### src/rtl/nmr_scan_sched.sv
// nmr_scan_sched: runs NSCAN bitstream-engine scans, applies a fixed blanking
// window and an inter-scan delay, walks the phase-cycle index and guards
// each scan with a watchdog.
//
// Handshake with the bitstream engine: BS_START is a single-cycle pulse that
// launches one scan. BS_DONE is a level that is high whenever the engine is
// idle or finished. It is not trusted for BLANK_CYC cycles after the pulse,
// which gives the engine time to drop it. A scan completes on the first RUN
// cycle in which BS_DONE is sampled high.
module nmr_scan_sched #(
  parameter int LOOP_WIDTH = 16,
  parameter int DLY_WIDTH  = 32,
  parameter int PH_WIDTH   = 4,
  parameter int WDOG_WIDTH = 32,
  parameter int BLANK_CYC  = 4
) (
  input  logic                  CLK,
  input  logic                  RST,
  input  logic                  START,
  input  logic                  ABORT,
  input  logic [LOOP_WIDTH-1:0] NSCAN,
  input  logic [DLY_WIDTH-1:0]  TR_DLY,
  input  logic [PH_WIDTH-1:0]   PH_CYC_LEN,
  input  logic [WDOG_WIDTH-1:0] WDOG_LIM,
  output logic                  BS_START,
  input  logic                  BS_DONE,
  output logic [PH_WIDTH-1:0]   PH_IDX,
  output logic [LOOP_WIDTH-1:0] SCAN_CNT,
  output logic                  BUSY,
  output logic                  DONE,
  output logic                  ERR,
  output logic [2:0]            state_dbg
);

  typedef enum logic [2:0] {
    IDLE   = 3'd0,
    ARM    = 3'd1,
    FIRE   = 3'd2,
    BLANK  = 3'd3,
    RUN    = 3'd4,
    TRWAIT = 3'd5,
    FIN    = 3'd6
  } state_t;

  localparam logic [3:0]            BLANK_LAST = 4'(BLANK_CYC - 1);
  localparam logic [LOOP_WIDTH-1:0] LOOP_ONE   = LOOP_WIDTH'(1);
  localparam logic [DLY_WIDTH-1:0]  DLY_ONE    = DLY_WIDTH'(1);
  localparam logic [PH_WIDTH-1:0]   PH_ONE     = PH_WIDTH'(1);
  localparam logic [WDOG_WIDTH-1:0] WD_ONE     = WDOG_WIDTH'(1);

  state_t state;
  state_t state_nxt;

  // Run parameters captured in ARM; the live inputs are ignored afterwards.
  logic [LOOP_WIDTH-1:0] nscan_q;
  logic [DLY_WIDTH-1:0]  tr_dly_q;
  logic [PH_WIDTH-1:0]   ph_len_q;
  logic [WDOG_WIDTH-1:0] wdog_q;

  // Per-state counters; each restarts from zero whenever its state is entered.
  logic [3:0]            blank_cnt;
  logic [WDOG_WIDTH-1:0] wd_cnt;
  logic [DLY_WIDTH-1:0]  tr_cnt;

  // Strobes from the next-state logic to the datapath registers.
  logic                  start_acc;
  logic                  scan_done;
  logic                  wd_expire;
  logic [LOOP_WIDTH-1:0] scan_inc;
  logic [PH_WIDTH-1:0]   ph_adv;

  assign state_dbg = state;

  // SCAN_CNT never exceeds the latched NSCAN, so the increment cannot wrap.
  assign scan_inc = SCAN_CNT + LOOP_ONE;

  // Phase index after the current scan completes; lengths 0 and 1 pin it at 0.
  always_comb begin
    ph_adv = '0;
    if (ph_len_q > PH_ONE) begin
      if (PH_IDX == ph_len_q - PH_ONE) begin
        ph_adv = '0;
      end else begin
        ph_adv = PH_IDX + PH_ONE;
      end
    end
  end

  // State register.
  always_ff @(posedge CLK) begin
    if (RST) begin
      state <= IDLE;
    end else begin
      state <= state_nxt;
    end
  end

  // Next-state decode; ABORT wins over every scheduling event in a busy state.
  always_comb begin
    state_nxt = state;
    start_acc = 1'b0;
    scan_done = 1'b0;
    wd_expire = 1'b0;
    case (state)
      IDLE, FIN: begin
        if (START && !ABORT) begin
          state_nxt = ARM;
          start_acc = 1'b1;
        end
      end
      ARM: begin
        // Decide on the live NSCAN, which is the value being latched this cycle.
        if (ABORT) begin
          state_nxt = IDLE;
        end else if (NSCAN == '0) begin
          state_nxt = FIN;
        end else begin
          state_nxt = FIRE;
        end
      end
      FIRE: begin
        if (ABORT) begin
          state_nxt = IDLE;
        end else begin
          state_nxt = BLANK;
        end
      end
      BLANK: begin
        if (ABORT) begin
          state_nxt = IDLE;
        end else if (blank_cnt == BLANK_LAST) begin
          state_nxt = RUN;
        end
      end
      RUN: begin
        // A done seen on the expiry cycle still counts as a completed scan.
        if (ABORT) begin
          state_nxt = IDLE;
        end else if (BS_DONE) begin
          scan_done = 1'b1;
          if (scan_inc == nscan_q) begin
            state_nxt = FIN;
          end else if (tr_dly_q == '0) begin
            state_nxt = FIRE;
          end else begin
            state_nxt = TRWAIT;
          end
        end else if ((wdog_q != '0) && (wd_cnt == wdog_q - WD_ONE)) begin
          wd_expire = 1'b1;
          state_nxt = FIN;
        end
      end
      TRWAIT: begin
        if (ABORT) begin
          state_nxt = IDLE;
        end else if (tr_cnt == tr_dly_q - DLY_ONE) begin
          state_nxt = FIRE;
        end
      end
      default: begin
        state_nxt = IDLE;
      end
    endcase
  end

  // Registered status outputs, decoded from the state being entered.
  always_ff @(posedge CLK) begin
    if (RST) begin
      BS_START <= 1'b0;
      BUSY     <= 1'b0;
      DONE     <= 1'b0;
    end else begin
      BS_START <= (state_nxt == FIRE);
      BUSY     <= (state_nxt != IDLE) && (state_nxt != FIN);
      DONE     <= (state_nxt == FIN);
    end
  end

  // Dwell counters for blanking, watchdog and inter-scan delay.
  always_ff @(posedge CLK) begin
    if (RST) begin
      blank_cnt <= '0;
      wd_cnt    <= '0;
      tr_cnt    <= '0;
    end else begin
      if ((state == BLANK) && (state_nxt == BLANK)) begin
        blank_cnt <= blank_cnt + 4'd1;
      end else begin
        blank_cnt <= '0;
      end
      if ((state == RUN) && (state_nxt == RUN)) begin
        wd_cnt <= wd_cnt + WD_ONE;
      end else begin
        wd_cnt <= '0;
      end
      if ((state == TRWAIT) && (state_nxt == TRWAIT)) begin
        tr_cnt <= tr_cnt + DLY_ONE;
      end else begin
        tr_cnt <= '0;
      end
    end
  end

  // Capture the run parameters while in ARM.
  always_ff @(posedge CLK) begin
    if (RST) begin
      nscan_q  <= '0;
      tr_dly_q <= '0;
      ph_len_q <= '0;
      wdog_q   <= '0;
    end else if (state == ARM) begin
      nscan_q  <= NSCAN;
      tr_dly_q <= TR_DLY;
      ph_len_q <= PH_CYC_LEN;
      wdog_q   <= WDOG_LIM;
    end
  end

  // Scan count, phase index and error flag; all hold across an abort.
  always_ff @(posedge CLK) begin
    if (RST) begin
      SCAN_CNT <= '0;
      PH_IDX   <= '0;
      ERR      <= 1'b0;
    end else if (start_acc) begin
      SCAN_CNT <= '0;
      PH_IDX   <= '0;
      ERR      <= 1'b0;
    end else begin
      if (scan_done) begin
        SCAN_CNT <= scan_inc;
        PH_IDX   <= ph_adv;
      end
      if (wd_expire) begin
        ERR <= 1'b1;
      end
    end
  end

endmodule
### config.mk
export PLATFORM = asap7
export DESIGN_NAME = nmr_scan_sched
export DESIGN_NICKNAME = d
export VERILOG_FILES = /design/src/rtl/nmr_scan_sched.sv
export SDC_FILE = /design/constraint.sdc
export NUM_CORES = 1
export LEC_CHECK = 0
export BUFFER_PORTS_ARGS = -buffer_cell BUFx2_ASAP7_75t_R
export CORE_MARGIN = 1.5
export CORE_UTILIZATION = 35
export CORNER = WC
export DETAILED_ROUTE_END_ITERATION = 7
export GPL_ROUTABILITY_DRIVEN = 0
export PLACE_DENSITY = 0.57
export SLEW_MARGIN = 30
export SYNTH_ARGS = -nofsm -noshare
export SYNTH_HDL_FRONTEND = slang
export SYNTH_SLANG_ARGS = --single-unit
export TNS_END_PERCENT = 50
### constraint.sdc
# times in ps, capacitances in fF
create_clock -name CLK -period 940 [get_ports CLK]
set_input_delay 188 -clock CLK [delete_from_list [all_inputs] [get_ports CLK]]
set_output_delay 188 -clock CLK [all_outputs]
set_load 2 [all_outputs]
==> results.sh, run 1 <==
export IMPL_status="finished, final reports clean"
export IMPL_ios=116
export IMPL_start_util_pct=35.5
export IMPL_power_mw=0.439
export IMPL_startpoint="tr_cnt[3]"
export IMPL_wl_per_cell_um=2.21
export IMPL_drt_iter0_drc=232
export IMPL_cts_sinks=179
export IMPL_grt_usage_pct=6.33
export IMPL_ys_ff_latch=179
export IMPL_route_m3_wl_um=1330
export IMPL_startpoint_type="register"
export IMPL_grt_max_degree=45
export IMPL_min_from="RST"
export IMPL_critical_path_max_fanout=6
export IMPL_vias=9998
export IMPL_grt_ovfl_total=0
export IMPL_drc=0
export IMPL_avgSynthCellArea_um2=0.129
export IMPL_synth_area_leaders="DFFHQNx1, XNOR2x2, NAND2x1"
export IMPL_die_h_um=24.1
export IMPL_cts_hold_fix_buffers=0
export IMPL_fmax_ghz=1.19
export IMPL_synth_async_sr_flop_share_pct=0
export IMPL_cp_arrival_ps=950
export IMPL_hold_class="input port to register"
export IMPL_tightest_slew_ps=194
export IMPL_yosysSeqAreaShare_pct=33.6
export IMPL_drive_above_1_share_pct=40.5
export IMPL_finalSetupViolCount=0
export IMPL_cp_required_ps=1053
export IMPL_fill_cells=2087
export IMPL_syn_num_nets=1296
export IMPL_finalCritPeriodShare_pct=89.1
export IMPL_crit_type="register to register"
export IMPL_yosysTopAreaCell="DFFHQNx1"
export IMPL_clk_latency_ps=136
export IMPL_cts_made_buffers=17
export IMPL_min_period_ps=837
export IMPL_dominantRegCellSynth="DFFHQNx1"
export IMPL_antenna_cells=0
export IMPL_rsz0062_at_grt="no"
export IMPL_die_area_um2=580
export IMPL_port_buffers=115
export IMPL_nets=1295
export IMPL_finalMaxSlewViolations=0
export IMPL_die_w_um=24.1
export IMPL_cts_resized=0
export IMPL_grt_pass1_vias=9093
export IMPL_yosysWarnings=1
export IMPL_m2_length_um=1360
export IMPL_grt_pass1_wl_um=4740
export IMPL_p_leak_nw=2180
export IMPL_synth_area_um2=156
export IMPL_end_kind="register"
export IMPL_cts_htree_levels=4
export IMPL_routed_via_density=7.28
export IMPL_netlist_instances=1207
export IMPL_worstReg2RegStart="tr_cnt[3]"
export IMPL_coreArea_um2=438
export IMPL_power_density_nw_per_um2=2630
export IMPL_peakVddDrop_uv=1280
export IMPL_slew_headroom_pct=39.2
export IMPL_synth_top_area_share_pct=33.6
export IMPL_cts_root_buf="BUFx4"
export IMPL_num_rows=77
export IMPL_tns_ps=0
export IMPL_final_setup_skew_ps=9.50
export IMPL_cts_clk_slew_worst_paths_ps=29
export IMPL_top_layer="M5"
export IMPL_cts_setup_buffers=0
export IMPL_cts_buffer_depth=2
export IMPL_ant_nets=0
export IMPL_drv_cap=0
export IMPL_area_growth_pct=7.43
export IMPL_drt_wl_total_um=3030
export IMPL_synth_cell_types=37
export IMPL_hold_viol_final=0
export IMPL_m4_wirelength_um=229
export IMPL_cts_tree="done"
export IMPL_reg2reg_depth=10
export IMPL_hpwlAfterDp_um=2280
export IMPL_hold_depth=2
export IMPL_drtPass1Iterations=4
-- worst paths after layout --
check / endpoint / slack (ps)
setup reg to reg: tr_cnt[31] / 103
hold / removal: state_dbg[0] / 91
setup / recovery: tr_cnt[31] / 103
hold reg to reg: blank_cnt[2] / 106
-- kinds of logic (layout without fill, tap and decap cells) --
logic type / after synthesis / in the layout / share of synthesized area, %
AND/OR/NAND/NOR: 486 / 486 / 29.3
buffers and inverters: 219 / 231 / 9.04
flip-flops: 179 / 179 / 33.6
AO/OA/AOI/OAI: 176 / 176 / 13.0
XOR/XNOR: 146 / 146 / 15.1
adder cells (fa/ha/maj): 1 / 1 / 0.0844
-- cell usage in the layout (no fill, tap or decap), types with 2 or more instances in the layout --
cell and n:
DFFHQNx1 179, NAND2x1 138, BUFx2 120, AND3x1 103, OA211x2 96, XNOR2x2 86, INVx1 67, XOR2x2 60
OR3x1 50, AND2x2 48, AND4x1 39, OAI21x1 30, AND5x1 29, AO21x1 23, OR4x1 22, NOR2x1 16
OR2x2 16, BUFx10 16, OA21x2 10, AOI21x1 8, NAND3x1 6, NOR3x1 5, OR5x1 4, CKINVDCx6p67 4
OR4x2 3, INVx6 3, BUFx3 3, BUFx6f 3, INVx3 2, AO32x1 2, OA31x2 2, OR5x2 2
OR2x4 2, CKINVDCx10 2, CKINVDCx8 2, BUFx12f 2, BUFx16f 2
-- power breakdown --
group	internal [mW]	total [mW]	switching (mW)
combinational	0.0515	0.0864	0.0333
clock	0.0778	0.159	0.0810
sequential	0.185	0.193	0.00813
-- flip-flops by register name (all words and copies together) (netlist names) --
signal / flops
BS_START: 1
BUSY: 1
DONE: 1
ERR: 1
PH_IDX: 4
SCAN_CNT: 16
blank_cnt: 4
nscan_q: 16
ph_len_q: 4
state_dbg: 3
tr_cnt: 32
tr_dly_q: 32
wd_cnt: 32
wdog_q: 32
-- cell usage after synthesis (all sizes together) (2+ instances only) --
| cell type | count |
|---|---|
| DFFHQN | 179 |
| BUF | 151 |
| NAND2 | 138 |
| AND3 | 104 |
| OA211 | 96 |
| XNOR2 | 86 |
| INV | 68 |
| XOR2 | 60 |
| OR3 | 50 |
| AND2 | 49 |
| AND4 | 39 |
| OAI21 | 30 |
| AND5 | 29 |
| OR4 | 25 |
| AO21 | 23 |
| OR2 | 19 |
| NOR2 | 16 |
| OA21 | 10 |
| AOI21 | 8 |
| NAND3 | 6 |
| OR5 | 6 |
| NOR3 | 5 |
| AO32 | 2 |
| OA31 | 2 |
-- worst max-delay path, stage by stage (launching register included) --
cell and delay [ps]:
DFFHQNx1 100, OR5x2 106, OR4x2 86, OR2x6 50
OR5x2 101, OR4x2 87, OR4x2 84, OR3x1 63
OR3x1 56, XOR2x2 54, AND2x4 26
-- layout make-up --
class,instances,area [um^2],area share (%)
Multi-Input combinational cell,809,89.3,53.4
Sequential cell,179,52.2,31.2
Timing Repair Buffer,131,10.7,6.42
Tap cell,154,4.49,2.69
Clock buffer,18,3.81,2.28
Clock inverter,14,3.59,2.15
Inverter,68,3.00,1.80
-- layer usage --
layer  up-vias  track usage (%)
M1        4097                -
M2        5414             15.8
M3         404             10.8
M4          83             2.14
M5           0             2.53
M6           0                0
M7           -                0
-- metrics by stage --
| step | util (%) | instance area [um^2] | hold WS (ps) | worst slack, ps | cells |
|---|---|---|---|---|---|
| 2_1_floorplan | - | 156 | 101 | 127 | 1207 |
| 3_3_place_gp | 36.1 | 158 | 104 | 109 | 1333 |
| 3_5_place_dp | 36.4 | 159 | 105 | 105 | 1337 |
| 4_1_cts | 38.0 | 167 | 80.9 | 100 | 1369 |
| 5_1_grt | 38.2 | 167 | 76.4 | 73.9 | 1373 |
| 6_report | 38.2 | 167 | 91.4 | 103 | 1373 |
Power figures use the tool's default switching activity.
==> run 2: changes to the inputs <==
--- a/config.mk
+++ b/config.mk
@@ -14,2 +14,3 @@
 export PLACE_DENSITY = 0.57
+export RECOVER_POWER = 50
 export SLEW_MARGIN = 30
==> constraint.sdc (replaced) <==
# times in ps, capacitances in fF
create_clock -name CLK -period 940 [get_ports CLK]
set_input_delay 47 -clock CLK [delete_from_list [all_inputs] [get_ports CLK]]
set_output_delay 47 -clock CLK [all_outputs]
set_load 2 [all_outputs]
==> results.sh, run 2 (same netlist as run 1, synthesis figures left out) <==
export IMPL_status="finished, final reports clean"
export IMPL_grt_pass1_wl_um=4950
export IMPL_die_area_um2=580
export IMPL_drt_wl_total_um=3160
export IMPL_peakVddDrop_uv=1400
export IMPL_tightest_slew_ps=255
export IMPL_drc=0
export IMPL_cp_arrival_ps=952
export IMPL_power_frac_clock_pct=36.3
export IMPL_finalCritPeriodShare_pct=89.2
export IMPL_swShare_pct=27.4
export IMPL_final_setup_skew_ps=10.3
export IMPL_vias=11100
export IMPL_hpwlAfterDp_um=2290
export IMPL_cp_required_ps=1054
export IMPL_antenna_cells=0
export IMPL_cts_hold_fix_buffers=181
export IMPL_fmax_ghz=1.19
export IMPL_layout_common_cells="BUFx2, DFFHQNx1, NAND2x1"
export IMPL_cts_setup_buffers=0
export IMPL_power_combinational_fraction_pct=21.5
export IMPL_final_common_cell="BUFx2"
export IMPL_m4_wirelength_um=204
export IMPL_p_seq_share_pct=42.2
export IMPL_die_h_um=24.1
export IMPL_drv_cap=0
export IMPL_cts_made_buffers=17
export IMPL_ios=116
export IMPL_startpoint_type="register"
export IMPL_tns_ps=0
export IMPL_grt_max_degree=85
export IMPL_coreArea_um2=438
export IMPL_routed_via_density=6.88
export IMPL_drive_above_1_share_pct=50.2
export IMPL_finalSetupViolCount=0
export IMPL_route_m3_wl_um=1430
export IMPL_cts_clk_slew_worst_paths_ps=30
export IMPL_port_buffers=115
export IMPL_cts_root_buf="BUFx4"
export IMPL_die_w_um=24.1
export IMPL_m2_length_um=1420
export IMPL_drtPass1Iterations=4
export IMPL_rsz0062_at_grt="no"
export IMPL_p_leak_nw=2390
export IMPL_hold_depth=4
export IMPL_cts_sinks=179
export IMPL_hold_class="input port to register"
export IMPL_grt_ovfl_total=0
export IMPL_area_growth_pct=18.2
export IMPL_cts_buffer_depth=2
export IMPL_clk_latency_ps=137
export IMPL_finalMaxSlewViolations=0
export IMPL_ant_nets=0
export IMPL_grt_pass1_vias=10000
export IMPL_num_rows=77
export IMPL_netSwitchingPower_mw=0.126
export IMPL_fin_util_pct=42.0
export IMPL_cts_resized=0
export IMPL_min_period_ps=838
export IMPL_end_kind="register"
export IMPL_start_util_pct=35.5
export IMPL_power_density_nw_per_um2=2500
export IMPL_crit_type="register to register"
export IMPL_hold_slack_ps=13.0
export IMPL_cts_tree="done"
export IMPL_nets=1533
export IMPL_reg2reg_depth=10
export IMPL_p_int_mw=0.331
export IMPL_cts_htree_levels=4
export IMPL_rrSetupSlack_ps=102
export IMPL_slew_headroom_pct=20.2
export IMPL_drt_iter0_drc=203
export IMPL_hold_viol_final=0
export IMPL_grt_usage_pct=6.50
export IMPL_wl_per_cell_um=1.96
export IMPL_critical_path_max_fanout=6
## run 2: cell count changes in the layout (fill, tap and decap cells not counted), sizes merged
cell / previous run / this run
BUF: 149 / 388
INV: 73 / 72
## run 2: critical path, cell delays in order, from the launching register on
cell      delay [ps]
DFFHQNx1          99
OR5x2            107
OR4x2             86
OR2x6             50
OR5x2            102
OR4x2             86
OR4x2             84
OR3x1             63
OR3x1             56
XOR2x2            54
AND2x4            26
## run 2: layer usage
layer	share of wire (%)	GRT usage, %
M2	45	16.1
M3	45	11.7
M4	6.5	1.88
M5	3.5	2.22
M6	0	0
M7	0	0
## run 2: power by group through the flow
stage               sequential (mW)  clock, mW  combinational (mW)
floorplan                     0.197          0              0.0800
global route                  0.194      0.176               0.104
CTS                           0.194      0.170              0.0959
global placement              0.200          0              0.0848
finish                        0.194      0.167              0.0987
detailed placement            0.200          0              0.0856
## run 2: worst paths after layout
kind | start | end
hold reg to reg | wd_cnt[24] | wd_cnt[24]
setup reg to reg | tr_cnt[3] | tr_cnt[31]
hold / removal | WDOG_LIM[4] | wdog_q[4]
setup / recovery | tr_cnt[3] | tr_cnt[31]
## run 2: through the flow
| stage | worst slack, ps | cell area [um^2] | power, mW | cells |
|---|---|---|---|---|
| 2_1_floorplan | 127 | 156 | 0.277 | 1207 |
| 4_1_cts | 99.4 | 180 | 0.459 | 1550 |
| 5_1_grt | 75.2 | 184 | 0.474 | 1611 |
| 6_report | 102 | 184 | 0.459 | 1611 |
| 3_3_place_gp | 109 | 158 | 0.285 | 1333 |
| 3_5_place_dp | 102 | 159 | 0.286 | 1337 |
## run 2: cell type report
cell class,count,area (um^2)
clock buffers,19,4.24
clock inverters,13,3.48
fillers,2126,254
inverters,68,3.00
multi-input cells,809,89.3
flip-flops and latches,179,52.2
well taps,154,4.49
repair buffers,369,27.2
==> run 3: changes to the inputs <==
ABC_AREA = 1   (was unset)
==> results.sh, run 3 <==
export IMPL_cp_required_ps=1044
export IMPL_grt_usage_pct=6.90
export IMPL_cts_sinks=179
export IMPL_cts_buffer_depth=2
export IMPL_multiInputGateArea_um2=113
export IMPL_crit_type="register to register"
export IMPL_tns_ps=0
export IMPL_hold_slack_ps=13.7
export IMPL_violations="slew limit"
export IMPL_cts_made_buffers=17
export IMPL_avgSynthCellArea_um2=0.126
export IMPL_hpwlAfterDp_um=2820
export IMPL_ios=116
export IMPL_grt_max_degree=67
export IMPL_drtPass1Iterations=3
export IMPL_hold_viol_final=0
export IMPL_clk_latency_ps=121
export IMPL_num_rows=83
export IMPL_final_common_cell="BUFx2"
export IMPL_syn_num_nets=1509
export IMPL_ant_nets=0
export IMPL_port_buffers=115
export IMPL_vias=12100
export IMPL_p_leak_nw=2670
export IMPL_synth_most_common_cell="DFFHQNx1"
export IMPL_synth_cell_types=36
export IMPL_cts_htree_levels=4
export IMPL_yosysTopAreaCell="DFFHQNx1"
export IMPL_startpoint_type="register"
export IMPL_drt_iter0_drc=161
export IMPL_m4_wirelength_um=184
export IMPL_finalMaxSlewViolations=60
export IMPL_synth_area_leaders="DFFHQNx1, XOR2x2, OA21x2"
export IMPL_cp_arrival_ps=951
export IMPL_cts_setup_buffers=0
export IMPL_cts_resized=0
export IMPL_drt_wl_total_um=3650
export IMPL_routed_via_density=6.52
export IMPL_fmax_ghz=1.18
export IMPL_area_growth_pct=16.7
export IMPL_yosysWarnings=1
export IMPL_start_util_pct=35.3
export IMPL_slew_headroom_pct=-19.4
export IMPL_die_area_um2=654
export IMPL_drc=0
export IMPL_register_area_um2=52.2
export IMPL_critical_path_max_fanout=20
export IMPL_crit_top_cell="NOR2x2"
export IMPL_status="finished with violations"
export IMPL_end_kind="register"
export IMPL_grt_pass1_wl_um=5720
export IMPL_netlist_instances=1420
export IMPL_yosysSeqAreaShare_pct=29.3
export IMPL_ys_ff_latch=179
export IMPL_die_h_um=25.6
export IMPL_drive_above_1_share_pct=42.2
export IMPL_power_density_nw_per_um2=2540
export IMPL_route_m3_wl_um=1740
export IMPL_fill_cells=2509
export IMPL_min_period_ps=847
export IMPL_coreArea_um2=505
export IMPL_final_setup_skew_ps=11.5
export IMPL_drv_cap=0
export IMPL_wl_per_cell_um=1.96
export IMPL_hold_class="input port to register"
export IMPL_die_w_um=25.6
export IMPL_antenna_cells=0
export IMPL_cts_root_buf="BUFx8"
export IMPL_critPathMaxStageDelay_ps=127
export IMPL_tightest_slew_ps=382
export IMPL_synth_async_sr_flop_share_pct=0
export IMPL_grt_pass1_vias=11600
export IMPL_finalSetupViolCount=0
export IMPL_cts_tree="done"
export IMPL_cpMaxStageDelayCell="DFFHQNx1"
export IMPL_layout_common_cells="BUFx2, DFFHQNx1, INVx1, NAND2x1, OA21x2"
export IMPL_finalCritPeriodShare_pct=90.1
export IMPL_synth_common_cells="DFFHQNx1, INVx1, NAND2x1, OA21x2, NOR2x1"
export IMPL_timing_critical_path_cells="NOR2x2 > NAND2x2 > NOR3x2 > NAND2x2 > NOR2x2 > INVx2 > NAND3x1 > NAND2x1 > NOR2x1 > NAND3x1 > OAI21x1 > NAND2x1 > AOI21x1 > AND2x2 > NAND3x2 > BUFx5 > NOR2x2"
export IMPL_synth_area_um2=178
export IMPL_synth_top_area_share_pct=29.3
export IMPL_rsz0062_at_grt="no"
export IMPL_grt_ovfl_total=0
export IMPL_peakVddDrop_uv=1020
export IMPL_m2_length_um=1600
export IMPL_dominantRegCellSynth="DFFHQNx1"
export IMPL_cts_clk_slew_worst_paths_ps=22
export IMPL_nets=1771
run 3: final timing paths:
| kind | start | to | slack (ps) | cells past startpoint |
|---|---|---|---|---|
| max reg2reg | SCAN_CNT[1] | wd_cnt[25] | 93 | 17 |
| min reg2reg | tr_cnt[30] | tr_cnt[30] | 89 | 1 |
| min | BS_DONE | ERR | 14 | 4 |
| max | SCAN_CNT[1] | wd_cnt[25] | 93 | 17 |
run 3: where the power goes:
part,internal [mW],switching (mW)
registers,0.186,0.00721
logic,0.0621,0.0630
clock network,0.127,0.0804
run 3: logic make-up after synthesis:
logic type	after synthesis	share of synthesized area, %
flops	179	29.3
xor+xnor	137	12.3
buf+inv	224	7.06
compound gates	327	19.8
simple gates	553	31.6
run 3: metal layers:
layer  share of wire [%]  global-route usage [%]  vias up
M1                     -                       -     5084
M2                    44                    16.0     6588
M3                    48                    13.6      364
M4                   5.0                    1.80       88
M5                   3.3                    2.22        2
M6                     0                       0        0
M7                     0                       0        -
run 3: per-stage QoR:
stage / total power [mW] / cell area, um^2 / utilization (%) / std cells / setup WS [ps]
5_1_grt: 0.545 / 208 / 41.2 / 1861 / 52.4
4_1_cts: 0.533 / 208 / 41.2 / 1859 / 95.9
2_1_floorplan: 0.302 / 178 / - / 1420 / 216
3_5_place_dp: 0.318 / 188 / 37.2 / 1659 / 106
3_3_place_gp: 0.317 / 187 / 37.1 / 1655 / 118
6_report: 0.529 / 208 / 41.2 / 1861 / 93.0
run 3: layout make-up:
cell class | instances | area share (%)
Clock inverter | 9 | 0.463
Inverter | 171 | 3.67
Clock buffer | 23 | 3.28
Tap cell | 166 | 2.33
Sequential cell | 179 | 25.1
Timing Repair Buffer | 296 | 10.6
Multi-Input combinational cell | 1017 | 54.6
run 3: timing repair:
| item | CTS | global route |
|---|---|---|
| hold endpoints to repair | 84 | 0 |
| hold buffers | 168 | 0 |
| endpoints found under the setup margin | 0 | 0 |
run 3: critical path, delay by kind of cell (launching register included):
kind / cells / cell delay, ps
flip-flops: 1 / 127
AO/OA/AOI/OAI: 2 / 49
buffers and inverters: 2 / 116
AND/OR/NAND/NOR: 13 / 522
